File: src/rtl/demux_buffer.sv
// demux_buffer: registered 1-to-2 demultiplexer with valid/ready handshaking
// and an independent 2-entry FIFO per output channel.
//
// Ports:
//   clk, rst                 rising-edge clock, async active-high reset
//   in_data/in_valid/sw      producer word, its valid, channel select (0=A, 1=B)
//   in_ready                 selected channel has room (combinational from sw)
//   a_data/a_valid/a_ready   channel A head word, non-empty flag, consumer take
//   b_data/b_valid/b_ready   channel B head word, non-empty flag, consumer take

// Two-slot FIFO used for each output channel. No same-cycle pass-through, so a
// full FIFO stays full for the cycle in which it pops.
module demux_buffer_fifo #(
  parameter int unsigned WIDTH = 4
) (
  input  logic             clk,
  input  logic             rst,
  input  logic             push,
  input  logic [WIDTH-1:0] push_data,
  input  logic             pop_ready,
  output logic             full,
  output logic             valid,
  output logic [WIDTH-1:0] data
);

  localparam int unsigned DEPTH = 2;
  localparam int unsigned CNT_W = 2;

  logic [WIDTH-1:0] slot [DEPTH];
  logic             wptr;
  logic             rptr;
  logic [CNT_W-1:0] count;
  logic             pop;

  // Pops on an empty FIFO are ignored.
  assign pop   = valid & pop_ready;
  assign valid = (count != '0);
  assign full  = (count == CNT_W'(DEPTH));
  assign data  = slot[rptr];

  // Storage, pointers and occupancy; reset clears everything including slots.
  always_ff @(posedge clk or posedge rst) begin
    if (rst) begin
      wptr  <= 1'b0;
      rptr  <= 1'b0;
      count <= '0;
      for (int i = 0; i < int'(DEPTH); i++) begin
        slot[i] <= '0;
      end
    end else begin
      if (push) begin
        slot[wptr] <= push_data;
        wptr       <= ~wptr;
      end
      if (pop) begin
        rptr <= ~rptr;
      end
      case ({push, pop})
        2'b10:   count <= count + CNT_W'(1);
        2'b01:   count <= count - CNT_W'(1);
        default: count <= count;
      endcase
    end
  end

endmodule

module demux_buffer #(
  parameter int unsigned WIDTH = 4
) (
  input  logic             clk,
  input  logic             rst,
  input  logic [WIDTH-1:0] in_data,
  input  logic             in_valid,
  input  logic             sw,
  output logic             in_ready,
  output logic [WIDTH-1:0] a_data,
  output logic             a_valid,
  input  logic             a_ready,
  output logic [WIDTH-1:0] b_data,
  output logic             b_valid,
  input  logic             b_ready
);

  logic a_full;
  logic b_full;
  logic accept;
  logic a_push;
  logic b_push;

  // Ready reflects only the selected channel's room; independent of in_valid.
  assign in_ready = sw ? ~b_full : ~a_full;
  assign accept   = in_valid & in_ready;
  assign a_push   = accept & ~sw;
  assign b_push   = accept & sw;

  demux_buffer_fifo #(.WIDTH(WIDTH)) u_fifo_a (
    .clk       (clk),
    .rst       (rst),
    .push      (a_push),
    .push_data (in_data),
    .pop_ready (a_ready),
    .full      (a_full),
    .valid     (a_valid),
    .data      (a_data)
  );

  demux_buffer_fifo #(.WIDTH(WIDTH)) u_fifo_b (
    .clk       (clk),
    .rst       (rst),
    .push      (b_push),
    .push_data (in_data),
    .pop_ready (b_ready),
    .full      (b_full),
    .valid     (b_valid),
    .data      (b_data)
  );

endmodule

File: config.mk
export PLATFORM = asap7
export DESIGN_NAME = demux_buffer
export DESIGN_NICKNAME = d
export VERILOG_FILES = /design/src/rtl/demux_buffer.sv
export SDC_FILE = /design/constraint.sdc
export NUM_CORES = 1
export LEC_CHECK = 0
export ABC_AREA = 1
export BUFFER_PORTS_ARGS = -buffer_cell BUFx2_ASAP7_75t_R
export CAP_MARGIN = 20
export CORE_MARGIN = 0.5
export CORE_UTILIZATION = 55
export CORNER = TC
export CTS_BUF_LIST = BUFx4_ASAP7_75t_R BUFx8_ASAP7_75t_R
export CTS_CLUSTER_SIZE = 8
export DETAILED_ROUTE_END_ITERATION = 7
export PLACE_DENSITY = 0.79
export SETUP_SLACK_MARGIN = 50.0
export SYNTH_ARGS = -nofsm -noshare
export SYNTH_HDL_FRONTEND = slang
export SYNTH_HIERARCHICAL = 1
export SYNTH_MINIMUM_KEEP_SIZE = 0
export SYNTH_SLANG_ARGS = --single-unit
File: constraint.sdc
# times in ps, capacitances in fF
create_clock -name clk -period 820 [get_ports clk]
set_clock_uncertainty 20 [all_clocks]
set_input_delay 82 -clock clk [delete_from_list [all_inputs] [get_ports clk]]
set_output_delay 82 -clock clk [all_outputs]
set_load 5 [all_outputs]
File: asap7_excerpts/config.mk
# From asap7/config.mk (excerpt)
# The design's config.mk overrides what is set with ?=.
export DONT_USE_CELLS          = *x1p*_ASAP7* *xp*_ASAP7*
export DONT_USE_CELLS          += SDF* ICG*
export IO_PLACER_H             ?= M4
export IO_PLACER_V             ?= M5
export PLACE_DENSITY ?= 0.60
export MIN_ROUTING_LAYER       ?= M2
export MIN_CLK_ROUTING_LAYER   ?= M4
export MAX_ROUTING_LAYER       ?= M7
File: asap7_excerpts/tech.lef
# From asap7/lef/asap7_tech_1x_201209.lef (excerpt)
LAYER M1
  TYPE ROUTING ;
  DIRECTION VERTICAL ;
  PITCH 0.036 ;
  WIDTH 0.018 ;
END M1
LAYER M2
  TYPE ROUTING ;
  DIRECTION HORIZONTAL ;
  WIDTH 0.018 ;
  PITCH 0.045 0.036 ;
END M2
LAYER M3
  TYPE ROUTING ;
  DIRECTION VERTICAL ;
  PITCH 0.036 ;
  WIDTH 0.018 ;
END M3
LAYER M4
  TYPE ROUTING ;
  DIRECTION HORIZONTAL ;
  PITCH 0.048 ;
  WIDTH 0.024 ;
END M4
LAYER M5
  TYPE ROUTING ;
  DIRECTION VERTICAL ;
  PITCH 0.048 ;
  WIDTH 0.024 ;
END M5
LAYER M6
  TYPE ROUTING ;
  DIRECTION HORIZONTAL ;
  PITCH 0.064 ;
  WIDTH 0.032 ;
END M6
LAYER M7
  TYPE ROUTING ;
  DIRECTION VERTICAL ;
  PITCH 0.064 ;
  WIDTH 0.032 ;
  TYPE ROUTING ;
  DIRECTION VERTICAL ;
END M7
# From asap7/lef/asap7sc7p5t_28_R_1x_220121a.lef (excerpt)
SITE asap7sc7p5t
  CLASS CORE ;
  SIZE 0.054 BY 0.270 ;
END asap7sc7p5t
File: asap7_excerpts/setRC.tcl
# From asap7/setRC.tcl (excerpt)
# kohm/um and fF/um, for estimates until the routed wires are extracted.
set_layer_rc -layer M2 -resistance 4.62311E-02 -capacitance 1.84542E-01
set_layer_rc -layer M3 -resistance 3.63251E-02 -capacitance 1.53955E-01
set_layer_rc -layer M4 -resistance 2.03083E-02 -capacitance 1.89434E-01
set_layer_rc -layer M5 -resistance 1.93005E-02 -capacitance 1.71593E-01
set_layer_rc -layer M6 -resistance 1.18619E-02 -capacitance 1.76146E-01
set_layer_rc -layer M7 -resistance 1.25311E-02 -capacitance 1.47030E-01
set_wire_rc -signal -resistance 3.23151E-02 -capacitance 1.73323E-01
set_wire_rc -clock -resistance 5.13971E-02 -capacitance 1.44549E-01
File: asap7_excerpts/cells.lib
/* Excerpt of the cell library that the flow read, with its values unchanged. It holds, for a
   selection of cell families, the type with the most instances after synthesis of run 1. Some cells
   of the worst setup path after layout of run 1 are included. Some of that path's arcs have their
   delay table, in full. The other tables are samples, cut to their first index points. All files
   have the units and conditions of the first. Other cells, attributes and tables are omitted. */
/* asap7/lib/NLDM/asap7sc7p5t_AO_RVT_TT_nldm_211120.lib.gz */
library (asap7sc7p5t_AO_RVT_TT_nldm_211120) {
  delay_model : table_lookup;
  capacitive_load_unit (1,ff);
  leakage_power_unit : "1pW";
  time_unit : "1ps";
  voltage_unit : "1V";
  nom_temperature : 25;
  nom_voltage : 0.7;
  operating_conditions (PVT_0P7V_25C) {
    process : 1;
    temperature : 25;
    voltage : 0.7;
  }
  cell (AO21x1_ASAP7_75t_R) {
    area : 0.08748;
    leakage_power () {
      value : 121.333;
    }
    pin (Y) {
      direction : output;
      function : "(A1 * A2) + (B)";
    }
    pin (A1) {
      direction : input;
      capacitance : 0.556025;
    }
    pin (A2) {
      direction : input;
      capacitance : 0.57002;
    }
    pin (B) {
      direction : input;
      capacitance : 0.570737;
    }
  }
}
/* asap7/lib/NLDM/asap7sc7p5t_INVBUF_RVT_TT_nldm_220122.lib.gz */
library (asap7sc7p5t_INVBUF_RVT_TT_nldm_211120) {
  lu_table_template (delay_template_7x7_x1) {
    variable_1 : input_net_transition;
    variable_2 : total_output_net_capacitance;
  }
  cell (INVx1_ASAP7_75t_R) {
    area : 0.04374;
    pin (Y) {
      direction : output;
      function : "!A";
      timing () {
        related_pin : "A";
        timing_sense : negative_unate;
        timing_type : combinational;
        cell_rise (delay_template_7x7_x1) {
          index_1 ("5, 10, 20, 40, 80, 160, 320");
          index_2 ("0.72, 1.44, 2.88, 5.76, 11.52, 23.04, 46.08");
          values ( \
            "6.90715, 9.84125, 15.5755, 26.9756, 49.6911, 95.0852, 185.841", \
            "8.69936, 11.6159, 17.3129, 28.738, 51.4415, 96.774, 187.526", \
            "11.5932, 15.2686, 21.1646, 32.4575, 55.0418, 100.506, 191.151", \
            "15.6899, 20.6986, 28.2361, 39.9619, 62.513, 107.798, 198.791", \
            "21.0838, 28.1233, 38.7407, 54.3196, 77.9532, 123.03, 213.516", \
            "28.5652, 38.3047, 53.061, 74.7708, 106.1, 154.007, 243.749", \
            "38.8422, 52.0426, 72.259, 102.852, 146.785, 210.057, 305.864" \
          );
        }
      }
    }
    pin (A) {
      direction : input;
      capacitance : 0.619928;
    }
  }
}
/* asap7/lib/NLDM/asap7sc7p5t_SEQ_RVT_TT_nldm_220123.lib */
library (asap7sc7p5t_SEQ_RVT_TT_nldm_220123) {
  lu_table_template (delay_template_7x7) {
    variable_1 : input_net_transition;
    variable_2 : total_output_net_capacitance;
  }
  power_lut_template (passive_power_template_7x1) {
    variable_1 : input_transition_time;
  }
  cell (DFFASRHQNx1_ASAP7_75t_R) {
    area : 0.37908;
    leakage_power () {
      value : 288.555;
    }
    pin (QN) {
      direction : output;
      function : "IQN";
      timing () {
        related_pin : "CLK";
        timing_sense : non_unate;
        timing_type : rising_edge;
        cell_fall (delay_template_7x7) {
          index_1 ("5, 10, 20, 40, 80, 160, 320");
          index_2 ("0.72, 1.44, 2.88, 5.76, 11.52, 23.04, 46.08");
          values ( \
            "52.3163, 58.133, 67.2161, 80.6453, 102.26, 141.037, 216.121", \
            "54.0278, 59.8579, 68.9454, 82.3745, 103.994, 142.767, 217.848", \
            "57.3852, 63.2169, 72.3062, 85.7377, 107.359, 146.133, 221.215", \
            "63.0432, 68.8819, 77.9739, 91.4094, 113.046, 151.79, 226.828", \
            "71.2421, 77.1001, 86.1947, 99.6339, 121.274, 160.028, 235.072", \
            "82.509, 88.3227, 97.4044, 110.844, 132.466, 171.227, 246.26", \
            "97.6352, 103.419, 112.47, 125.896, 147.549, 186.348, 261.403" \
          );
        }
      }
    }
    pin (CLK) {
      direction : input;
      capacitance : 0.462899;
      internal_power () {
        when : "(!D * !RESETN * !SETN * !QN)";
        rise_power (passive_power_template_7x1) {
          index_1 ("5, 10");
          values ( \
            "0.267014, 0.264108" \
          );
        }
      }
    }
    pin (D) {
      direction : input;
      capacitance : 0.561679;
    }
    pin (RESETN) {
      direction : input;
      capacitance : 0.73979;
    }
    pin (SETN) {
      direction : input;
      capacitance : 1.07945;
    }
    ff (IQN,IQNN) {
      clear : "!SETN";
      clocked_on : "CLK";
      next_state : "!D";
      preset : "!RESETN";
    }
  }
}
/* asap7/lib/NLDM/asap7sc7p5t_SIMPLE_RVT_TT_nldm_211120.lib.gz */
library (asap7sc7p5t_SIMPLE_RVT_TT_nldm_211120) {
  cell (NOR2x1_ASAP7_75t_R) {
    area : 0.08748;
    leakage_power () {
      value : 82.0628;
    }
    pin (Y) {
      direction : output;
      function : "(!A * !B)";
    }
    pin (A) {
      direction : input;
      capacitance : 1.00136;
    }
    pin (B) {
      direction : input;
      capacitance : 1.01718;
    }
  }
}
Yosys cells after proc, flatten, opt, wreduce, memory -nomap -nowiden
Cells that the tools add are included.

Logic and storage cells: 63. Register bits: 24. Output and inout port bits: 11. Input port bits: 10.

Multiplexer cells: 15. Bitwise logic cells: 16. Reduce and logical (&&, ||, !) cells: 6. Equal/unequal tests: 6. $add $sub $neg: 4. $lt $le $gt $ge: 6.

Operator list (number): $mux W4 (8); $bwmux W8 (2); $demux W4 S1 (2); $eq A2 B2 Y1 const B (4); $ge A2 B2 Y1 const B (4); $not A1 Y2 (4); $pmux W2 S2 (2); $reduce_bool A2 Y1 (4); $not A1 Y1 (7); $and A1 B1 Y1 (5); $add A2 B1 Y2 const B (2); $eq A2 B1 Y1 const B (2); $lt A2 B1 Y1 const B (2); $sub A2 B1 Y2 const B (2); $logic_and A1 B1 Y1 (2); $mux W1 (1).

Depth between registers and ports, before layout
Gate-level depths: netlist of run 1.

Word-level depth: 7. Gate-level depth with buffers: 12. Depth with buffers taken out: 9.

By module
The synthesis of run 1 kept the hierarchy.

Modules (own cells, without submodules): demux_buffer_fifo (times used 2, cells each 74, area an instance 10.600 µm², seq. area each 4.549 µm²); demux_buffer (times used 1, cells each 9, area an instance 0.977 µm², seq. area each 0.000 µm²).

Worst setup path after synthesis of run 1
OpenSTA, ideal clock, no wires.

Path type: register to register. Start point: register u_fifo_b.count[0]. End point: register u_fifo_b/slot[0] (netlist bit). Setup slack: 526.5 ps. Clock period less this slack: 293.5 ps. Data required time: 781.2 ps. Arrival: 254.7 ps. Cell stages (with the launch flop): 13. Buffers on the path: 3. Setup time: 18.8 ps. Cells stage by stage: DFFASRHQNx1 BUFx4f INVx1 NOR2x1 INVx2 NAND2x2 NOR2x2 BUFx6f INVx4 OR2x2 BUFx6f NAND2x1 OA21x2.

Word-level cells in the longest chain between the ends: 5.

RTL lines: start, declared (RTL line 32) `logic [CNT_W-1:0] count;`; start signal, assigned (RTL line 59) `2'b10: count <= count + CNT_W'(1);`; start signal, assigned (RTL line 60) `2'b01: count <= count - CNT_W'(1);`; start signal, assigned (RTL line 61) `default: count <= count;`; $eq A2 B2 Y1 (RTL line 38) `assign full = (count == CNT_W'(DEPTH));`; net b_full (RTL line 86) `logic b_full;`; $not A1 Y1 (RTL line 92) `assign in_ready = sw ? ~b_full : ~a_full;`; $mux W1 (RTL line 92); $and A1 B1 Y1 (RTL line 93) `assign accept = in_valid & in_ready;`; $and A1 B1 Y1 (RTL line 95) `assign b_push = accept & sw;`; net b_push (RTL line 89) `logic b_push;`; end signal, assigned by index (RTL line 52) `slot[wptr] <= push_data;`; end, declared (RTL line 29) `logic [WIDTH-1:0] slot [DEPTH];`.

The timed path passes the listed nets, and every way through them passes these cells. A chain may end at the register's enable or synchronous reset.

Final worst setup path of run 1
Start point: register u_fifo_a.count[0]. End point: output in_ready.

Word-level cells in the longest chain between the ends: 3.

RTL lines: start, declared (RTL line 32); start signal, assigned (RTL line 59); start signal, assigned (RTL line 60); start signal, assigned (RTL line 61); $eq A2 B2 Y1 (RTL line 38); net a_full (RTL line 85) `logic a_full;`; $not A1 Y1 (RTL line 92); $mux W1 (RTL line 92); end, declared (RTL line 76) `output logic in_ready,`.

The timed path passes the listed nets, and every way through them passes these cells.

The excerpt's cells in the synthesized netlist of run 1
Cells by type: DFFASRHQNx1 (number 24, area of all instances 9.098 µm²); NOR2x1 (number 22, area of all instances 1.925 µm²); AO21x1 (number 16, area of all instances 1.400 µm²); INVx1 (number 16, area of all instances 0.700 µm²); other types (18) (number 79, area of all instances 9.054 µm²); all cells (number 157, area of all instances 22.176 µm²).

Cell delays on the worst setup path of the routed design of run 1
Loads are pin plus wire capacitance. Wire resistance can move a delay away from a plain table lookup.

Path type: register to output. Launch clock arrival: 52.8 ps.

Arc by arc: DFFASRHQNx1 (timing arc CLK->QN, edge in and out rise->fall, input wire delay 0.0 ps, input transition 24.6 ps, load capacitance 8.06 fF, cell delay 95.0 ps); INVx1 (timing arc A->Y, edge in and out fall->rise, input wire delay 1.4 ps, input transition 74.9 ps, load capacitance 2.31 fF, cell delay 33.3 ps); NOR2x1 (timing arc B->Y, edge in and out rise->fall, input wire delay 0.1 ps, input transition 39.4 ps, load capacitance 2.64 fF, cell delay 24.8 ps); INVx2 (timing arc A->Y, edge in and out fall->rise, input wire delay 0.2 ps, input transition 38.9 ps, load capacitance 2.00 fF, cell delay 16.6 ps); NAND2x2 (timing arc A->Y, edge in and out rise->fall, input wire delay 0.2 ps, input transition 19.1 ps, load capacitance 2.16 fF, cell delay 11.5 ps); NAND2x2 (timing arc B->Y, edge in and out fall->rise, input wire delay 0.2 ps, input transition 12.1 ps, load capacitance 0.72 fF, cell delay 9.4 ps); BUFx2 (timing arc A->Y, edge in and out rise->rise, input wire delay 0.1 ps, input transition 12.3 ps, load capacitance 5.11 fF, cell delay 27.5 ps).

Arrival: 273.4 ps. Data required time: 718.0 ps. Setup slack: 444.6 ps.

==> metrics.md, run 1 <==
| Metric | Value |
|---|---|
| Die area | `54.0 sq um` |
| CP peak stage delay | `95 ps` |
| Die width | `7.35 um` |
| Avg Cell Area, Syn | `0.141 sq um` |
| Final Hold Viols | `0` |
| Register area | `9.10 sq um` |
| WL/cell | `1.27 um` |
| H-Tree Level Count | `1` |
| Unrepaired setup endpoints after global routing | `false` |
| Drt pass-1 iters | `3` |
| Post-DP HPWL | `241 um` |
| Crit Path Class | `reg -> out` |
| M3 Wirelength | `156 um` |
| Ranking of synthesized cells by area | `DFFASRHQNx1 (41%), NOR2x1 (8.7%), AO21x1 (6.3%)` |
| Routed vias | `1272` |
| Starting Density | `57.0%` |
| PortBufs | `20` |
| CP max stage cell | `DFFASRHQNx1` |
| FP Rows | `23` |
| Synth top area share | `41.0%` |
| Slew margin rel. | `66.9%` |
| Largest net degree at the start of global routing | `13` |
| CP Capture Type | `primary output` |
| Nets@finish | `204` |
| Power per cell area | `9180 mW/mm^2` |
| Worst hold-check path type | `in -> async` |
| Core region area | `38.9 sq um` |
| Final Util | `64.2%` |
| Multi-input gate area | `10.6 sq um` |
| Cells after DPL | `235` |
| Number of nets with antenna violations after routing | `0` |
| Overflow after GRT | `0` |
| Post-Layout Cell Count | `238` |
| CTS tree | `built` |
| Leakage | `14.6 nW` |
| Least-Margin Pin Slew | `106 ps` |
| Clock latency on the worst-skew pair | `53 ps` |
| Commonest cells after routing, fill and taps aside | `DFFASRHQNx1 (24), TIEHIx1 (24), NOR2x1 (22), BUFx2 (20)` |
| Postcts setup bufs | `0` |
| Number of synthesized register bits | `24` |
| Most used cell, CP | `NAND2x2` |
| Clk slew on worst S/H paths | `25 ps` |
| Cts-stage hold buffer count | `0` |
| Die height | `7.35 um` |
| Critical path peak fanout | `7` |
| Run status | `finished clean` |
| Synth cell types | `22` |
| Final setup TNS | `0 ps` |
| Yosys warning total | `34` |
| Critical Path RT | `718 ps` |
| Clock sinks | `24` |
| Synth area leader | `DFFASRHQNx1` |
| First-pass GRT wire length | `532 um` |
| VDD IR-drop max | `2.54 mV` |
| Tcrit/Tclk final | `45.8%` |
| GP Congestion | `0.474` |
| Clock Tree Root | `BUFx4` |
| Count of final max-slew check failures | `0` |
| Max Freq | `2660 MHz` |
| Final wirelength | `303 um` |
| Clock buffer count from CTS | `3` |
| Vias in the first global route | `1266` |
| Area growth, synth to finish | `12.7%` |
| Wire length on M2 | `119 um` |
| Cells after Synth | `157` |
| MaxCap Viol Count | `0` |
| Setup violators final | `0` |
| Fill cells | `224` |
| Clock buffer depth | `2` |
| Worst setup margin | `445 ps` |
| Ports | `21` |
| Register area share after synthesis | `41.0%` |
| Iteration-0 DRC Markers | `13` |
| M4 wire length | `18 um` |
| Worst Path Arrival | `273 ps` |
| Cell Area, Synth | `22.2 sq um` |
| All-Layer GR Usage | `8.07%` |
| Fraction of layout cells with a size suffix above 1 | `30.7%` |
| Worst hold slack | `29.3 ps` |
| Post-cts resize count | `0` |
| Vias/cell | `5.34` |
| DR DRC count | `0` |
| Min cycle time layout | `375 ps` |
| Crit-path cells | `INVx1, NOR2x1, INVx2, NAND2x2, NAND2x2, BUFx2` |
| Pre-CTS setup slack | `488 ps` |
| CP startpoint kind | `flip-flop` |
| Ant. Diodes | `0` |
-- through the flow --
| step | power [mW] | instance area, sq um |
|---|---|---|
| floorplan | 0.204 | 23.1 |
| global placement | 0.212 | 24.7 |
| detailed placement | 0.214 | 24.7 |
| CTS | 0.231 | 25.0 |
| global route | 0.238 | 25.0 |
| finish | 0.229 | 25.0 |
-- worst paths after layout --
check | startpoint | endpoint | slack [ps] | cells past startpoint
worst max-delay path | u_fifo_a/count[0] | in_ready | 445 | 6
worst min-delay path | rst | u_fifo_a/count[0] | 29 | 2
worst max register to register | u_fifo_a/count[0] | u_fifo_a/slot[2] | 481 | 7
worst min register to register | u_fifo_a/slot[0] | u_fifo_a/slot[0] | 52 | 2
max in group asynchronous | rst | u_fifo_b/slot[1] | 725 | 2
min in group clk | in_data[1] | u_fifo_b/slot[5] | 33 | 2
-- where the power goes --
group / internal [mW] / switching, mW
Combinational: 0.0606 / 0.0670
Clock: 0.00671 / 0.00979
Sequential: 0.0609 / 0.0245
Total: 0.128 / 0.101
-- cell usage after synthesis (all sizes together) --
| master | count |
|---|---|
| TIEHI | 2 |
| DFFASRHQN | 24 |
| NOR2 | 23 |
| INV | 22 |
| AOI21 | 2 |
| OA21 | 8 |
| OAI21 | 8 |
| AND2 | 4 |
| XOR2 | 2 |
| NAND3 | 6 |
| AO21 | 16 |
| BUF | 10 |
| XNOR2 | 6 |
| NAND2 | 21 |
| OR2 | 2 |
| NOR3 | 1 |
-- metal layers --
metal / up-vias / part of all wire, % / track usage [%]
M7: - / 0 / 0
M6: 0 / 0 / 0
M5: 0 / 2.6 / 3.28
M4: 7 / 5.9 / 0.977
M3: 53 / 51 / 15.7
M2: 688 / 39 / 19.8
M1: 524 / - / -
-- flip-flops by register name (all words and copies together) (netlist names) --
signal          count
u_fifo_b/count      2
u_fifo_a/slot       8
u_fifo_a/count      2
u_fifo_a/rptr       1
u_fifo_a/wptr       1
u_fifo_b/rptr       1
u_fifo_b/wptr       1
u_fifo_b/slot       8
-- final cells by class --
class	instances	share of cell area [%]
multi-input combinational	99	42.5
tap	46	5.37
clock buffer	3	1.23
inverter	22	4.43
tie	24	4.20
sequential	24	36.4
timing repair buffer	20	5.83
-- kinds of logic (layout without fill, tap and decap cells) --
family	after synthesis	after routing	share of synthesized area [%]
xor+xnor	8	8	5.79
flops	24	24	41.0
compound gates	34	34	15.3
simple gates	57	57	26.9
other cells	2	24	0.394
buf+inv	32	45	10.7
-- worst max-delay path, delay by kind of cell (launching register included) --
kind / cells / cell delay, ps
DFF: 1 / 95
and+or+nand+nor: 3 / 46
buffers and inverters: 3 / 77
(Power assumes the default switching activity.)
==> run 2: changes to the inputs <==
Settings changed: ABC_AREA 1 to 0.
Clock period 820 ps to 360 ps, I/O delays scaled along.
==> metrics.md, run 2 <==
| Metric | Value |
|---|---|
| Synth cell types | `19 (-14%)` |
| Overflow after GRT | `0 (unchanged)` |
| Synth top area share | `48.0% (+7.0 points)` |
| VDD IR-drop max | `9.63 mV (+280%)` |
| Setup violators final | `0 (unchanged)` |
| Reg2reg setup slack | `56 ps (-424 ps)` |
| Vias in the first global route | `1273 (+0.55%)` |
| Cell Area, Synth | `19.0 sq um (-15%)` |
| Pre-CTS setup slack | `55.3 ps (-432 ps)` |
| Final Power | `374 uW (+63%)` |
| GP Congestion | `0.482 (+1.6%)` |
| Clock sinks | `24 (unchanged)` |
| Final wirelength | `302 um (-0.33%)` |
| Drt pass-1 iters | `2 (-1)` |
| Die area | `47.2 sq um (-13%)` |
| Worst hold-check path type | `in -> async` |
| All-Layer GR Usage | `8.34% (+0.26 points)` |
| Worst Path Arrival | `322 ps (+49 ps)` |
| Number of synthesized register bits | `24 (unchanged)` |
| Capturing point of the worst reg2reg path | `u_fifo_b/slot[6]` |
| Most used DFF post-synth | `DFFASRHQNx1` |
| Avg Cell Area, Syn | `0.138 sq um (-2.1%)` |
| Critical path peak fanout | `8 (+1)` |
| Final setup TNS | `0 ps (unchanged)` |
| Largest net degree at the start of global routing | `13 (unchanged)` |
| Final Util | `70.6% (+6.3 points)` |
| CP startpoint kind | `flip-flop` |
| Power per cell area | `16200 mW/mm^2 (+76%)` |
| Synth area leader | `DFFASRHQNx1` |
| Commonest cells post-synth | `NAND2x1 (25), OA21x2 (25), DFFASRHQNx1 (24)` |
| Die height | `6.87 um (-6.5%)` |
| Asr flop ratio synth | `100% (unchanged)` |
| Tcrit/Tclk final | `84.4%` |
| Commonest cells after routing, fill and taps aside | `NAND2x1 (25), OA21x2 (25), BUFx2 (25), DFFASRHQNx1 (24), TIEHIx1 (24)` |
| Clock buffer depth | `2 (unchanged)` |
| Nets@finish | `197 (-3.4%)` |
| H-Tree Level Count | `1 (unchanged)` |
| Number of nets with antenna violations after routing | `0 (unchanged)` |
| Least-Margin Pin Slew | `103 ps (-2.45 ps)` |
| Clock latency on the worst-skew pair | `52 ps (about the same)` |
| Die width | `6.87 um (-6.5%)` |
| Starting Density | `57.9% (+0.85 points)` |
| Clock buffer count from CTS | `3 (unchanged)` |
| Critical Path RT | `378 ps (-340 ps)` |
| Max Freq | `3290 MHz` |
| Cells after Synth | `137 (-13%)` |
| Count of final max-slew check failures | `0 (unchanged)` |
| DR DRC count | `0 (unchanged)` |
| MaxCap Viol Count | `0 (unchanged)` |
| Leakage | `15.3 nW (+4.7%)` |
| Top Registers | `u_fifo_a/slot (8), u_fifo_b/slot (8)` |
| Iteration-0 DRC Markers | `49 (+36)` |
| Register area share after synthesis | `48.0% (+7.0 points)` |
| Clock Tree Root | `BUFx4` |
| WL/cell | `1.33 um (+4.5%)` |
| PortBufs | `20 (unchanged)` |
| Vias/cell | `5.78 (+8.1%)` |
| Ranking of synthesized cells by area | `DFFASRHQNx1 (48%), OA21x2 (13%), NAND2x1 (12%)` |
| CTS tree | `built` |
| Core region area | `32.8 sq um (-16%)` |
| M4 wire length | `21 um (+17%)` |
| Ports | `21 (unchanged)` |
| CP Capture Type | `flip-flop` |
| First-pass GRT wire length | `527 um (-0.94%)` |
| Final Hold Viols | `0 (unchanged)` |
| Yosys warning total | `34 (unchanged)` |
| Run status | `finished clean` |
| Fraction of layout cells with a size suffix above 1 | `39.5% (+8.7 points)` |
| Worst R2R Path Depth | `6 (-1)` |
| Post-DP HPWL | `232 um (-3.7%)` |
| Wire length on M2 | `115 um (-3.4%)` |
| Reg2Reg Launch Point | `u_fifo_b/count[0]` |
| Post-cts resize count | `0 (unchanged)` |
| FP Rows | `21 (-8.7%)` |
| Ant. Diodes | `0 (unchanged)` |
| Min cycle time layout | `304 ps` |
| Routed vias | `1311 (+3.1%)` |
| Crit Path Class | `reg -> reg` |
| Clk slew on worst S/H paths | `24 ps (about the same)` |
| Slew margin rel. | `67.7% (+0.77 points)` |
| M3 Wirelength | `154 um (-1.3%)` |
| Area growth, synth to finish | `22.0%` |
| Worst setup margin | `56.2 ps (-388 ps)` |
| Unrepaired setup endpoints after global routing | `true` |
[run 2: layout make-up]
class	instances	area [sq um]
fill	183	9.64
timing repair buffer	27	2.00
multi-input combinational	86	8.43
inverter	21	1.02
tie	24	1.05
sequential	24	9.10
tap	42	1.22
clock buffer	3	0.306
[run 2: how the worst max path moves through the flow]
stage	startpoint	to	slack [ps]	cells past startpoint
global route	u_fifo_b/count[0]	u_fifo_b/slot[6]	48	6
floorplan	u_fifo_b/count[1]	u_fifo_b/count[0]	75	7
global placement	u_fifo_b/count[1]	u_fifo_b/slot[4]	67	7
CTS	u_fifo_b/count[1]	u_fifo_b/slot[6]	53	7
detailed placement	u_fifo_b/count[1]	u_fifo_b/slot[6]	55	7
finish	u_fifo_b/count[0]	u_fifo_b/slot[6]	56	6
[run 2: through the flow]
stage,hold WS [ps],instances,cell area (sq um)
3_3_place_gp,43.5,217,22.3
6_report,0.890,227,23.1
4_1_cts,1.90,225,22.9
2_1_floorplan,19.6,159,19.9
5_1_grt,3.16,227,23.1
3_5_place_dp,45.1,217,22.3
[run 2: what timing repair did]
action / 4_1_cts / 5_1_grt
hold endpoints to repair: 32 / 0
setup endpoints to repair: 0 / 5
hold buffers: 5 / 0
setup buffers: 0 / 2
[run 2: logic make-up (layout without fill, tap and decap cells)]
group	after synthesis	count (layout)	share of synthesized area (%)
and+or+nand+nor	51	51	24.2
xor gates and xnor gates	4	4	3.38
DFF	24	24	48.0
other	2	24	0.462
AOI/OAI and AO/OA	31	31	16.8
buffers and inverters	25	51	7.08
[run 2: layer usage]
metal  track usage (%)  vias up  share of wire (%)
M7                   0        -                  0
M6                   0        0                  0
M3                17.0       78                 51
M1                   -      511                  -
M4                1.30       12                7.0
M5                3.18        0                3.6
M2                19.5      710                 38
[run 2: worst max-delay path, cell delays in order (launching register included)]
cell and delay, ps:
DFFASRHQNx1 86, AND2x2 36, INVx1 10, AND3x1 48, NAND2x1 42, NAND2x1 21, OA21x2 24
[run 2: power by group]
group	switching (mW)	internal (mW)	total, mW
combinational	0.0840	0.0885	0.173
sequential	0.0372	0.127	0.164
clock	0.0222	0.0153	0.0375
total	0.143	0.231	0.374
==> run 3: changes to the inputs <==
Settings changed: ABC_AREA 0 to 1, CORE_UTILIZATION 55 to 54, PLACE_DENSITY 0.79 to 0.8.
Clock period 360 ps to 250 ps, I/O delays scaled along.
==> metrics.md, run 3 (synthesis results as in run 1) <==
| Metric | Value |
|---|---|
| Sw Pwr | `399 uW (+180%)` |
| Post-DP HPWL | `270 um (+16%)` |
| Seq pwr share | `26.6% (-17 points)` |
| Critical Path RT | `269 ps (-109 ps)` |
| Final wirelength | `382 um (+26%)` |
| Drt pass-1 iters | `2 (unchanged)` |
| VDD IR-drop max | `10.4 mV (+7.6%)` |
| Clock buffer depth | `2 (unchanged)` |
| Worst hold-check path type | `in -> async` |
| Least-Margin Pin Slew | `109 ps (+5.19 ps)` |
| Unrepaired setup endpoints after global routing | `true` |
| Worst setup margin | `-25.3 ps (-81.5 ps)` |
| CP max stage cell | `DFFASRHQNx1` |
| Count of final max-slew check failures | `0 (unchanged)` |
| CP bufs+invs | `4 (+3)` |
| H-Tree Level Count | `1 (unchanged)` |
| Fraction of layout cells with a size suffix above 1 | `50.4% (+11 points)` |
| Worst path top cell family by delay | `simple AND/OR/NAND/NOR gates` |
| Largest net degree at the start of global routing | `14 (+1)` |
| CP Capture Type | `flip-flop` |
| GP Congestion | `0.488 (+1.2%)` |
| Die height | `7.41 um (+7.8%)` |
| Clock power frac | `7.1% (-2.9 points)` |
| Number of nets with antenna violations after routing | `0 (unchanged)` |
| CP peak stage delay | `75 ps (-11 ps)` |
| Core region area | `39.2 sq um (+20%)` |
| Routed vias | `1486 (+13%)` |
| Clock Tree Root | `BUFx4` |
| Min cycle time layout | `275 ps (-28.5 ps)` |
| Ports | `21 (unchanged)` |
| Clk slew on worst S/H paths | `26 ps (+2 ps)` |
| Clock latency on the worst-skew pair | `53 ps (about the same)` |
| Worst Path Arrival | `294 ps (-28 ps)` |
| DR DRC count | `0 (unchanged)` |
| Clock buffer count from CTS | `3 (unchanged)` |
| Violated checks | `setup timing` |
| All-Layer GR Usage | `9.92% (+1.6 points)` |
| MaxCap Viol Count | `0 (unchanged)` |
| Setup violators final | `27 (+27)` |
| Die area | `54.9 sq um (+16%)` |
| Iteration-0 DRC Markers | `50 (+2.0%)` |
| CP startpoint kind | `flip-flop` |
| Final Hold Viols | `0 (unchanged)` |
| Area growth, synth to finish | `40.4%` |
| PortBufs | `20 (unchanged)` |
| Top Registers | `u_fifo_a/slot (8), u_fifo_b/slot (8)` |
| Final Util | `79.4% (+8.8 points)` |
| Worst hold slack | `6.68 ps (+5.79 ps)` |
| Sw frac | `41.0% (+2.7 points)` |
| Commonest non-fill, non-tap cell in the layout | `BUFx3` |
| FP Rows | `23 (+9.5%)` |
| Nets@finish | `247 (+25%)` |
| WL/cell | `1.35 um (+1.8%)` |
| Reg2reg setup slack | `-25 ps (-81 ps)` |
| Overflow after GRT | `0 (unchanged)` |
| Clock sinks | `24 (unchanged)` |
| Crit Path Class | `reg -> reg` |
| First-pass GRT wire length | `663 um (+26%)` |
| Vias/cell | `5.27 (-8.8%)` |
| Starting Density | `56.5% (-1.3 points)` |
| Crit-path cells | `INVx4, NOR2x2, INVx2, NAND2x2, BUFx6f, NOR2x2, INVx5, OR2x6, NAND2x1, OA21x2` |
| Power per cell area | `31200 mW/mm^2 (+93%)` |
| Leakage | `23.0 nW (+51%)` |
| Commonest cells after routing, fill and taps aside | `BUFx3 (26), DFFASRHQNx1 (24), TIEHIx1 (24), BUFx2 (22), AO21x1 (16)` |
| CTS tree | `built` |
| Logic gate share of total power | `66.3% (+20 points)` |
| Vias in the first global route | `1523 (+20%)` |
| Ant. Diodes | `0 (unchanged)` |
| Most used cell, CP | `NOR2x2` |
| Pint | `574 uW (+150%)` |
| Run status | `finished, violations left` |
| Final setup TNS | `-399 ps (-399 ps)` |
| Tcrit/Tclk final | `110% (+26 points)` |
| Max Freq | `3630 MHz (+10%)` |
| Critical path peak fanout | `8 (unchanged)` |
| Fill cells | `185 (+1.1%)` |
| Slew margin rel. | `66.0% (-1.6 points)` |
| Die width | `7.41 um (+7.8%)` |
==> run 3: power by group through the flow <==
stage               registers, mW  clock network [mW]  logic, mW
floorplan                   0.239                   0      0.449
global placement            0.264                   0      0.479
detailed placement          0.265                   0      0.488
CTS                         0.252              0.0697      0.619
global route                0.262              0.0730      0.668
finish                      0.258              0.0695      0.645
==> run 3: area by class of cell <==
type	count	area, sq um	share of cell area (%)
timing repair buffer	63	6.07	19.5
tap	46	1.34	4.31
sequential	24	9.10	29.2
tie	24	1.05	3.37
inverter	22	1.22	3.93
multi-input combinational	99	11.9	38.2
clock buffer	4	0.481	1.54
==> run 3: per-layer routing <==
layer  vias to the layer above  wire length [um]  share of wire (%)  track usage (%)
M2                         814               132                 35             22.0
M6                           0                 0                  0                0
M7                           -                 0                  0                0
M1                         609                 -                  -                -
M4                           5                23                6.0            0.807
M3                          58               220                 58             22.8
M5                           0                 6                1.6             2.31
==> run 3: stage by stage <==
stage | cell area [sq um] | setup WS, ps | total power, mW | std cells
after CTS | 30.5 | -21.5 | 0.941 | 280
after floorplan | 23.6 | -29.5 | 0.688 | 179
final | 31.1 | -25.3 | 0.973 | 282
after global routing | 31.1 | -29.1 | 1.00 | 282
after detailed placement | 26.2 | -7.32 | 0.754 | 247
after global placement | 26.2 | -1.33 | 0.743 | 247
==> run 3: worst paths after layout <==
kind | start | to | cells past startpoint
setup / recovery | u_fifo_b/count[0] | u_fifo_b/slot[0] | 10
hold reg to reg | u_fifo_a/slot[3] | u_fifo_a/slot[3] | 2
setup reg to reg | u_fifo_b/count[0] | u_fifo_b/slot[0] | 10
hold / removal | rst | u_fifo_b/count[0] | 4
max in group asynchronous | rst | u_fifo_a/slot[1] | 4
min in group clk | a_ready | u_fifo_a/count[0] | 5
==> run 3: repair_timing <==
action | 4_1_cts | 5_1_grt
hold buffers | 12 | 0
gates resized for setup | 37 | 9
setup endpoints to repair | 35 | 35
pin swaps | 13 | 4
gates cloned | 1 | 0
setup buffers | 16 | 2
endpoints found under the hold margin | 44 | 0
==> run 3: tightest hold or removal path: cells and delay by family <==
kind / cells / cell delay, ps
buffers and inverters: 4 / 94
